==> config.mk <==
export PLATFORM = ihp-sg13g2
export DESIGN_NAME = mem_wb_stage
export DESIGN_NICKNAME = d
export VERILOG_FILES = /design/src/rtl/mem_wb_stage.sv
export SDC_FILE = /design/constraint.sdc
export NUM_CORES = 1
export LEC_CHECK = 0
export BUFFER_PORTS_ARGS = -buffer_cell sg13g2_buf_2
export CAP_MARGIN = 0
export CORE_ASPECT_RATIO = 1.75
export CORE_MARGIN = 24
export CORE_UTILIZATION = 49
export CTS_BUF_LIST = sg13g2_buf_16
export DETAILED_ROUTE_END_ITERATION = 10
export PLACE_DENSITY_LB_ADDON = 0.08
export SYNTH_ARGS = -nofsm -noshare
export SYNTH_HDL_FRONTEND = slang
export SYNTH_SLANG_ARGS = --single-unit
==> constraint.sdc <==
create_clock -name clk -period 1 [get_ports clk]
set_input_delay 0.1 -clock clk [delete_from_list [all_inputs] [get_ports clk]]
set_output_delay 0.1 -clock clk [all_outputs]
set_load 0.01 [all_outputs]
==> src/rtl/mem_wb_stage.sv <==
// mem_wb_stage: the MEM pipeline stage and the MEM/WB register behind it.
// A load or store runs a single req/ack handshake with the data memory. The
// stage stalls the pipeline until the ack arrives or the wait limit expires.
// Every other instruction passes through to MEM/WB with one cycle of latency.
module mem_wb_stage #(
    parameter int TIMEOUT = 16
) (
    input  logic        clk,
    input  logic        rst_n,
    // EX/MEM register
    input  logic [31:2] Branch_dst,
    input  logic        Zero,
    input  logic [31:0] ALU_result,
    input  logic [31:0] ReadData2,
    input  logic [4:0]  Write_Destination,
    input  logic [1:0]  WB,
    input  logic        Branch,
    input  logic        MemRead,
    input  logic        MemWrite,
    // data memory
    output logic        dmem_req,
    output logic        dmem_we,
    output logic [31:2] dmem_addr,
    output logic [31:0] dmem_wdata,
    input  logic [31:0] dmem_rdata,
    input  logic        dmem_ack,
    // fetch / hazard
    output logic        PCSrc,
    output logic [31:2] Branch_target,
    output logic        stall,
    output logic        mem_err,
    // MEM/WB register
    output logic        RegWrite,
    output logic        MemtoReg,
    output logic [31:0] ReadData,
    output logic [31:0] ALU_result_wb,
    output logic [4:0]  Write_Destination_wb
);

    typedef enum logic {
        IDLE   = 1'b0,
        ACCESS = 1'b1
    } state_t;

    // Instruction parked while its memory access is outstanding.
    typedef struct packed {
        logic        reg_write;
        logic        mem_to_reg;
        logic        load;
        logic [31:0] alu;
        logic [4:0]  dest;
    } pend_t;

    // MEM/WB register contents.
    typedef struct packed {
        logic        reg_write;
        logic        mem_to_reg;
        logic [31:0] read_data;
        logic [31:0] alu;
        logic [4:0]  dest;
    } memwb_t;

    localparam logic [7:0] WAIT_LAST = 8'(TIMEOUT - 1);

    state_t      state, state_nx;
    logic [7:0]  wait_cnt, cnt_nx;
    logic        req_nx, we_nx, err_nx;
    logic [31:2] addr_nx;
    logic [31:0] wdata_nx;
    pend_t       pend, pend_nx;
    memwb_t      wb_q, wb_nx;

    logic mem_op, misaligned, valid_op, both_op, timeout_hit;

    assign mem_op      = MemRead | MemWrite;
    assign misaligned  = mem_op & (ALU_result[1:0] != 2'b00);
    assign valid_op    = mem_op & ~misaligned;
    // A store wins when both strobes are set, so nothing is loaded to the register file.
    assign both_op     = MemRead & MemWrite;
    assign timeout_hit = (state == ACCESS) & (wait_cnt == WAIT_LAST) & ~dmem_ack;

    assign stall = ((state == IDLE) & valid_op)
                 | ((state == ACCESS) & ~dmem_ack & ~timeout_hit);

    assign PCSrc         = Branch & Zero & ~stall;
    assign Branch_target = Branch_dst;

    assign RegWrite             = wb_q.reg_write;
    assign MemtoReg             = wb_q.mem_to_reg;
    assign ReadData             = wb_q.read_data;
    assign ALU_result_wb        = wb_q.alu;
    assign Write_Destination_wb = wb_q.dest;

    // Next-state and next-register values. A stalled or aborted cycle writes a
    // bubble: only the two control bits are cleared, and the data fields are kept.
    always_comb begin
        state_nx = state;
        req_nx   = dmem_req;
        we_nx    = dmem_we;
        addr_nx  = dmem_addr;
        wdata_nx = dmem_wdata;
        cnt_nx   = wait_cnt;
        err_nx   = mem_err;
        pend_nx  = pend;
        wb_nx    = wb_q;
        unique case (state)
            IDLE: begin
                // An ack seen while IDLE does not belong to any request, so it is ignored.
                if (valid_op) begin
                    state_nx           = ACCESS;
                    req_nx             = 1'b1;
                    we_nx              = MemWrite;
                    addr_nx            = ALU_result[31:2];
                    wdata_nx           = ReadData2;
                    cnt_nx             = 8'd0;
                    pend_nx.reg_write  = WB[0];
                    pend_nx.mem_to_reg = WB[1] & ~both_op;
                    pend_nx.load       = MemRead & ~MemWrite;
                    pend_nx.alu        = ALU_result;
                    pend_nx.dest       = Write_Destination;
                    wb_nx.reg_write    = 1'b0;
                    wb_nx.mem_to_reg   = 1'b0;
                end else if (misaligned) begin
                    err_nx           = 1'b1;
                    wb_nx.reg_write  = 1'b0;
                    wb_nx.mem_to_reg = 1'b0;
                end else begin
                    wb_nx.reg_write  = WB[0];
                    wb_nx.mem_to_reg = WB[1];
                    wb_nx.alu        = ALU_result;
                    wb_nx.dest       = Write_Destination;
                end
            end
            ACCESS: begin
                if (dmem_ack) begin
                    state_nx         = IDLE;
                    req_nx           = 1'b0;
                    wb_nx.reg_write  = pend.reg_write;
                    wb_nx.mem_to_reg = pend.mem_to_reg;
                    wb_nx.alu        = pend.alu;
                    wb_nx.dest       = pend.dest;
                    if (pend.load)
                        wb_nx.read_data = dmem_rdata;
                end else if (timeout_hit) begin
                    state_nx         = IDLE;
                    req_nx           = 1'b0;
                    err_nx           = 1'b1;
                    wb_nx.reg_write  = 1'b0;
                    wb_nx.mem_to_reg = 1'b0;
                end else begin
                    cnt_nx           = wait_cnt + 8'd1;
                    wb_nx.reg_write  = 1'b0;
                    wb_nx.mem_to_reg = 1'b0;
                end
            end
            default: state_nx = IDLE;
        endcase
    end

    // FSM state register; an asynchronous reset drops any access in flight.
    always_ff @(posedge clk or negedge rst_n) begin
        if (!rst_n)
            state <= IDLE;
        else
            state <= state_nx;
    end

    // Memory request, wait counter, error flag, parked instruction and MEM/WB register.
    always_ff @(posedge clk or negedge rst_n) begin
        if (!rst_n) begin
            dmem_req   <= 1'b0;
            dmem_we    <= 1'b0;
            dmem_addr  <= '0;
            dmem_wdata <= '0;
            wait_cnt   <= 8'd0;
            mem_err    <= 1'b0;
            pend       <= '0;
            wb_q       <= '0;
        end else begin
            dmem_req   <= req_nx;
            dmem_we    <= we_nx;
            dmem_addr  <= addr_nx;
            dmem_wdata <= wdata_nx;
            wait_cnt   <= cnt_nx;
            mem_err    <= err_nx;
            pend       <= pend_nx;
            wb_q       <= wb_nx;
        end
    end

endmodule

==> results of run 1 <==
==> flip-flops by register name (all words and copies together), names as in the netlist <==
name / flops
RegWrite: 1
MemtoReg: 1
Write_Destination_wb: 5
dmem_req: 1
dmem_wdata: 32
dmem_we: 1
state: 1
wait_cnt: 8
mem_err: 1
pend: 10
ALU_result_wb: 32
dmem_addr: 30
ReadData: 32
==> cell usage after synthesis, drive strengths merged (2+ instances only) <==
master / instances
inv: 4
and2: 2
xnor2: 2
or2: 2
nand2: 7
nor2b: 38
buf: 95
a21oi: 82
nand3: 5
or4: 3
nor3: 5
dfrbpq: 155
o21ai: 8
nor2: 45
mux2: 102
nor4: 5
==> stage by stage <==
step                      total power [mW]  cells  worst slack [ns]
after floorplan                      12.83    564           0.07576
final                                25.16    967           -0.1940
after global routing                 25.97    967           -0.2706
after CTS                            24.82    962           -0.2300
after global placement               14.64    815          -0.02624
after detailed placement             14.74    816          -0.05993
==> layout make-up <==
cell class | instances | area share (%)
clock inverters | 5 | 0.1379
flip-flops and latches | 155 | 38.48
repair buffers | 444 | 29.63
clock buffers | 49 | 11.26
inverters | 4 | 0.1103
multi-input cells | 310 | 20.37
==> critical path, cell delays in order (launching register included) <==
cell and delay, ns:
dfrbpq_1 0.17, or4_1 0.24, nor4_2 0.18, a21oi_2 0.08
nor2_2 0.06, buf_2 0.09
==> routing by layer <==
| layer | routed length [um] | global-route usage, % | vias up |
|---|---|---|---|
| Metal4 | 538 | 0.2501 | 0 |
| Metal3 | 14570 | 15.08 | 104 |
| Metal5 | 0 | 0 | - |
| Metal2 | 17320 | 22.69 | 2580 |
| Metal1 | - | - | 2820 |
==> worst paths after layout <==
check,from,to,cells past startpoint
setup reg to reg,state,ReadData[4],7
hold reg to reg,pend[5],pend[5],1
min in group asynchronous,rst_n,pend[37],2
setup / recovery,wait_cnt[4],PCSrc,5
hold / removal,ReadData2[22],dmem_wdata[22],2
max in group asynchronous,rst_n,dmem_addr[14],4
==> logic make-up (layout without fill, tap and decap cells) <==
family	after synthesis	in the layout	synth area share, %
AOI/OAI and AO/OA	91	91	6.788
buffers and inverters	99	502	8.184
DFF	155	155	61.49
xor gates and xnor gates	2	2	0.2351
muxes	102	102	14.99
and+or+nand+nor	115	115	8.316
==> power breakdown <==
part	total (mW)	internal (mW)	switching, mW
clock network	9.62	7.10	2.51
registers	11.3	10.6	0.722
logic	4.25	2.44	1.81
==> timing repair <==
action	in CTS	in global routing
gates resized for setup	96	95
setup buffers	23	12
endpoints found under the hold margin	70	1
pin swaps	6	8
endpoints found under the setup margin	80	153
hold buffers	70	1
==> metrics.md, run 1 <==
| Metric | Value |
|---|---|
| Register area | `~7600 um2` |
| Synth unique cells | `28` |
| Nets | `1,104` |
| Num tapcells | `0` |
| Final setup vio count | `approximately 130` |
| # DRC | `0` |
| Total of warnings raised by yosys | `1` |
| CTS clock-pin slew for the worst setup and hold paths | `0.02 ns` |
| Post-Syn Nets | `704` |
| Setup total negative slack | `-9.266 ns` |
| Top-area cell type share of the netlist area | `61.49%` |
| Mapped Area | `12,350 um2` |
| Max-slew violation count | `0` |
| CP max FO | `3` |
| CP endpoint kind | `output pin` |
| DR vias | `5,504` |
| Port Buffer Count | `247` |
| Seq/Total Area, Yosys | `just over 60%` |
| #FFs+latches synth | `155` |
| WP data arrival | `1.09 ns` |
| Share of cells above drive strength 1 | `46.23%` |
| Layout area overhead | `59.81%` |
| GR Util All Layers | `9.288%` |
| Site Rows | `54` |
| Clock latency at the later pin of the worst-skew pair | `between 0.2 and 0.3 ns` |
| Commonest non-fill, non-tap cell in the layout | `buf_2` |
| Starting Density | `50.41%` |
| Core ar. | `24,490 um2` |
| Slew @ Worst Pin | `0.2949 ns` |
| Layout Skew | `0.006755 ns` |
| Synth top area cells | `dfrbpq_1, mux2_1, a21oi_1` |
| Cts bufs inserted | `between 40 and 50` |
| Die ar. | `43,350 um2` |
| CTS Root Cell | `buf_16` |
| Relative slew slack | `88.24%` |
| Multi-input logic area | `between 4000 and 5000 um2` |
| Pwr/cell area | `1275 nW/um2` |
| Die Y | `258.0 um` |
| H-tree depth | `5` |
| Max Freq | `837.5 MHz` |
| Hpwl dp | `22,590 um` |
| TritonCTS clock tree | `built` |
| Ports | `308` |
| First-pass GRT wire length | `44,650 um` |
| Final Hold Fails | `0` |
| R2R Setup Slk | `-0.11 ns` |
| Syn_area_per_cell | `21.90 um2` |
| CTS sink cnt | `around 160` |
| Dpl cell area | `14,600 um2` |
| Fill cells | `759` |
| Largest net degree at the start of global routing | `17` |
| CP required | `0.90 ns` |
| Critical path type | `register to output pin` |
| Post-synth top area cell | `dfrbpq_1` |
| Routed wire per std cell | `between 30 and 40 um` |
| Antenna Cells | `0` |
| Worst hold slack | `0.01694 ns` |
| Crit path setup slack, layout | `-0.1940 ns` |
| Routed Antenna Nets | `0` |
| Failing checks | `fanout limit, setup timing` |
| Vias in the first global route | `5,831` |
| Final Core Density | `between 80 and 90%` |
| # Max-Cap Violations | `0` |
| P_leak | `561.9 nW` |
| RSZ-0062 raised after global routing | `yes` |
| Final Critical Period | `1.194 ns` |
| Maximum clock insertion buffer count | `3` |
| Via density | `5.692` |
| Commonest non-fill, non-tap cells in the layout | `buf_2, dfrbpq_1, mux2_1` |
| Max-fanout violation count | `1` |
| Max VDD drop | `18.51 mV` |
| Finished Cell Area | `between 15,000 and 20,000 um2` |
| Status | `complete, but fails checks` |
| Iter 0 DRT Violations | `303` |
| Final period util | `119.4%` |
| Total iterations of the first detailed-routing run | `4` |
| Synth Flop Type | `dfrbpq_1` |
| Startpoint Class | `register` |
| Die X-Extent | `roughly 170 um` |
| Antenna violations before repair | `0` |
| Cell count after synthesis | `approximately 560` |
| Routed WL | `roughly 32,000 um` |
| GRT overflow | `0` |
| GPL Wtd Cong | `slightly above 0.6` |
| Hold Path Class | `primary input to register` |
Power figures use the tool's default switching activity.
==> inputs of run 2 (changes only) <==
- CAP_MARGIN: 0 -> 20
- REMOVE_ABC_BUFFERS: not set -> 1
==> metrics.md, run 2 (synthesized netlist as in run 1, its figures left out) <==
| Metric | Value |
|---|---|
| # DRC | `0` |
| Vias in the first global route | `5,754` |
| Maximum clock insertion buffer count | `3` |
| R2R Setup Slk | `-0.06 ns` |
| Nets | `1,089` |
| Max-slew violation count | `0` |
| Iter 0 DRT Violations | `270` |
| Multi-input logic area | `3879 um2` |
| GR Util All Layers | `9.474%` |
| Hold Path Class | `primary input to register` |
| RSZ-0062 raised after global routing | `yes` |
| Max Freq | `834.8 MHz` |
| Final Hold Fails | `0` |
| Relative slew slack | `90.66%` |
| Commonest non-fill, non-tap cell in the layout | `buf_2` |
| Die X-Extent | `168.0 um` |
| Critical R2R Launch | `state` |
| Port Buffer Count | `~250` |
| Pwr/cell area | `1312 nW/um2` |
| End of the worst hold path | `ReadData[29]` |
| Startpoint Class | `register` |
| Layout Skew | `0.008400 ns` |
| H-tree depth | `5` |
| Max VDD drop | `17.31 mV` |
| Commonest non-fill, non-tap cells in the layout | `buf_2, dfrbpq_1, mux2_1` |
| Total iterations of the first detailed-routing run | `4` |
| Routed Antenna Nets | `0` |
| Fill cells | `871` |
| Dpl cells | `810` |
| GPL Wtd Cong | `0.6174` |
| Design Power | `approximately 25 mW` |
| R2R cell count | `7` |
| Antenna violations before repair | `0` |
| Final Critical Period | `1.198 ns` |
| # Max-Cap Violations | `0` |
| Hpwl dp | `23,350 um` |
| Status | `complete, but fails checks` |
| Largest net degree at the start of global routing | `17` |
| Wl on Metal2 | `16,420 um` |
| Via density | `5.673` |
| WHS Path Cells | `2` |
| Max layer used | `Metal4` |
| CP max FO | `3` |
| Starting Density | `about 50%` |
| Crit path setup slack, layout | `-0.1979 ns` |
| Die Y | `258.0 um` |
| Critical path type | `register to output pin` |
| Cts bufs inserted | `49` |
| Antenna Cells | `0` |
| Worst hold slack | `0.01160 ns` |
| Num tapcells | `0` |
| Worst Hold Launch | `dmem_rdata[29]` |
| DR vias | `5,401` |
| R2R Path End | `wait_cnt[6]` |
| P_leak | `582.1 nW` |
| Final period util | `119.8%` |
| Site Rows | `54` |
| Worst slack, placed | `-0.2180 ns` |
| Max-fanout violation count | `1` |
| Metal3 wire len | `15,550 um` |
| First-pass GRT wire length | `approximately 45,000 um` |
| Share of cells above drive strength 1 | `43.17%` |
| Final setup vio count | `46` |
| Die ar. | `43,350 um2` |
| GRT overflow | `0` |
| Register area | `7597 um2` |
| Failing checks | `fanout limit, setup timing` |
| Core ar. | `24,490 um2` |
| CTS sink cnt | `between 150 and 200` |
| WP data arrival | `1.10 ns` |
| Routed wire per std cell | `34.01 um` |
| CTS Root Cell | `buf_16` |
| CTS clock-pin slew for the worst setup and hold paths | `0.02 ns` |
| Clock latency at the later pin of the worst-skew pair | `0.29 ns` |
| Final cell count without fillers | `roughly 950` |
| Layout area overhead | `52.81%` |
| CP startpoint | `wait_cnt[4]` |
| TritonCTS clock tree | `built` |
| Ports | `~310` |
| Slew @ Worst Pin | `0.2343 ns` |
| Metal4 routed WL | `a little over 400 um` |
| CP endpoint kind | `output pin` |
| Routed WL | `32,380 um` |
| CP required | `0.90 ns` |
-- run 2: cell count changes in the layout (fill, tap and decap cells not counted), moves of 4 or more --
cell / change
buf_16: -19
nor2_1: +14
nor2_2: -14
a21oi_1: +13
a21oi_2: -13
buf_1: -9
buf_2: +7
buf_8: +6
nor2b_1: +4
nor2b_2: -4
-- run 2: stage by stage --
step	utilization (%)	setup TNS, ns	cell area, um2
final	77.04	-2.208	18870
after global routing	77.04	-3.566	18870
after CTS	73.64	-0.5785	18040
after detailed placement	60.06	-1.846	14710
after global placement	60.03	0	14700
after floorplan	-	-274.11	11360
-- run 2: routing by layer --
metal	GRT usage, %	up-vias
Metal1	-	2785
Metal2	22.10	2551
Metal3	16.38	65
Metal4	0	0
Metal5	0	-
-- run 2: final cells by class --
cell class | count | share of cell area [%]
flip-flops and latches | 155 | 40.26
multi-input cells | 310 | 20.56
clock buffers | 49 | 11.78
clock inverters | 5 | 0.1442
repair buffers | 429 | 27.14
inverters | 4 | 0.1154
-- run 2: worst max-delay path by stage --
stage / end / cells past startpoint
2_1_floorplan: dmem_wdata[0] / 2
3_5_place_dp: dmem_wdata[28] / 5
6_report: PCSrc / 5
3_3_place_gp: ALU_result_wb[1] / 6
4_1_cts: PCSrc / 5
5_1_grt: PCSrc / 5
-- run 2: timing repair --
action                                 in CTS  in global routing
resized for setup                           7                 81
endpoints found under the hold margin      61                  9
setup buffers                               9                 13
hold buffers                               60                  9
pin swaps                                   5                  8
setup endpoints to repair                  20                 69
-- run 2: power by group --
| part | total, mW | switching, mW | internal (mW) |
|---|---|---|---|
| Clock | 9.56 | 2.46 | 7.10 |
| Sequential | 11.3 | 0.681 | 10.6 |
| Combinational | 3.94 | 1.73 | 2.21 |
| Total | 24.8 | 4.87 | 19.9 |
-- run 2: worst max-delay path, cell delays in order (launching register included) --
cell,delay (ns)
dfrbpq_2,0.18
or4_1,0.23
nor4_2,0.18
a21oi_2,0.09
nor2_2,0.05
buf_2,0.09
==> inputs of run 3 (changes only) <==
- TNS_END_PERCENT: not set -> 20
==> metrics.md, run 3 (synthesized netlist as in run 1, its figures left out) <==
| Metric | Value |
|---|---|
| Hpwl dp | `23,350 um` |
| Failing checks | `fanout limit, setup timing` |
| CTS Root Cell | `buf_16` |
| Final Core Density | `between 70% and 80%` |
| Clock latency at the later pin of the worst-skew pair | `0.29 ns` |
| Die Y | `about 260 um` |
| Die ar. | `43,350 um2` |
| Startpoint Class | `register` |
| GR peak layer | `Metal2` |
| Status | `complete, but fails checks` |
| Slew @ Worst Pin | `0.2384 ns` |
| Final period util | `119.3%` |
| Maximum clock insertion buffer count | `3` |
| Final setup vio count | `5` |
| Finished Cell Area | `18,390 um2` |
| GPL Wtd Cong | `around 0.6` |
| Grt Metal3 use | `16.38%` |
| Wl on Metal2 | `15,930 um` |
| Crit path setup slack, layout | `-0.1932 ns` |
| Final Critical Period | `approximately 1.2 ns` |
| Metal4 routed WL | `468 um` |
| Metal3 wire len | `15,480 um` |
| Design Power | `24.59 mW` |
| Layout Skew | `0.01023 ns` |
| TritonCTS clock tree | `built` |
| Cts bufs inserted | `between 40 and 50` |
| Num tapcells | `0` |
| Starting Density | `~50%` |
| Die X-Extent | `168.0 um` |
| CTS sink cnt | `155` |
| Core ar. | `about 24,000 um2` |
| Share of cells above drive strength 1 | `40.06%` |
| Antenna Cells | `0` |
| Site Rows | `54` |
| DR vias | `5,351` |
| First-pass GRT wire length | `between 40,000 and 50,000 um` |
| Largest net degree at the start of global routing | `17` |
| CP required | `0.90 ns` |
| CP endpoint kind | `output pin` |
| Setup total negative slack | `-0.4146 ns` |
| Total iterations of the first detailed-routing run | `4` |
| Vias in the first global route | `approximately 5.8k` |
| Iter 0 DRT Violations | `295` |
| Ports | `308` |
| Via density | `about 5.7` |
| Critical path type | `register to output pin` |
| Hold Path Class | `primary input to register` |
| Max VDD drop | `approximately 17 mV` |
| Final Hold Fails | `0` |
| Max-fanout violation count | `1` |
| Max-slew violation count | `0` |
| H-tree depth | `5` |
| Commonest non-fill, non-tap cells in the layout | `buf_2, dfrbpq_1, mux2_1` |
| Routed WL | `31,880 um` |
| GR Util All Layers | `9.474%` |
| Pwr/cell area | `1337 nW/um2` |
| Fill cells | `921` |
| WP data arrival | `1.09 ns` |
| Grt Metal2 use | `approximately 22%` |
| Routed Antenna Nets | `0` |
| RSZ-0062 raised after global routing | `yes` |
| CTS clock-pin slew for the worst setup and hold paths | `0.02 ns` |
| GRT overflow | `0` |
| Relative slew slack | `90.49%` |
| # Max-Cap Violations | `0` |
| Dpl cell area | `14,710 um2` |
| Nets | `1,078` |
| # DRC | `0` |
| Layout area overhead | `48.91%` |
| Antenna violations before repair | `0` |
| CP max FO | `3` |
| Port Buffer Count | `247` |
| Commonest non-fill, non-tap cell in the layout | `buf_2` |
| Routed wire per std cell | `approximately 34 um` |
| Max Freq | `838.1 MHz` |
| P_leak | `593.6 nW` |
| GR Util Metal4 | `0%` |
| Worst slack, placed | `-0.2180 ns` |
[run 3: cell count changes in the layout (fill, tap and decap cells not counted), moves of 3 or more]
cell,change
buf_4,+4
buf_8,-4
nor2_1,+24
nor2_2,-24
buf_16,-7
a21oi_2,-3
a21oi_1,+3
buf_1,-3
[run 3: timing repair]
item / in CTS / in global routing
setup buffers: 9 / 2
pin swaps: 5 / 2
hold endpoints to repair: 61 / 9
endpoints found under the setup margin: 20 / 69
hold buffers: 60 / 9
gates resized for setup: 7 / 29
[run 3: area by class of cell]
type	count	area, um2	share of cell area (%)
sequential	155	7597	41.31
timing repair buffer	418	4737	25.76
multi-input combinational	310	3783	20.57
clock buffer	49	2223	12.09
clock inverter	5	27.22	0.1480
inverter	4	21.77	0.1184
[run 3: path summary, 6_finish.rpt]
| path | startpoint | end | slack, ns | cells past startpoint |
|---|---|---|---|---|
| min reg2reg | pend[6] | pend[6] | 0.27 | 1 |
| max reg2reg | wait_cnt[4] | wait_cnt[7] | -0.05 | 6 |
| max in group asynchronous | rst_n | ReadData[26] | 0.55 | 4 |
| min | dmem_rdata[29] | ReadData[29] | 0.01 | 2 |
| max | wait_cnt[4] | PCSrc | -0.19 | 5 |
| min in group asynchronous | rst_n | dmem_wdata[22] | 0.10 | 2 |
[run 3: per-stage QoR]
stage               hold slack, ns  cells
CTS                      0.0005186    933
global route             -0.001246    941
detailed placement          0.2006    810
floorplan                   0.1813    469
global placement            0.2006    809
finish                     0.01364    941
[run 3: power by group]
part	internal, mW	switching, mW
combinational	2.09	1.70
clock	7.10	2.46
sequential	10.6	0.662
[run 3: worst max-delay path, cell delays in order (launching register included)]
cell      delay [ns]
dfrbpq_2        0.18
or4_1           0.23
nor4_2          0.18
a21oi_2         0.09
nor2_2          0.05
buf_2           0.09
[run 3: layer usage]
metal | part of all wire (%) | vias up
Metal1 | - | 2759
Metal2 | 50 | 2526
Metal3 | 49 | 66
Metal4 | 1.5 | 0
Metal5 | 0 | -
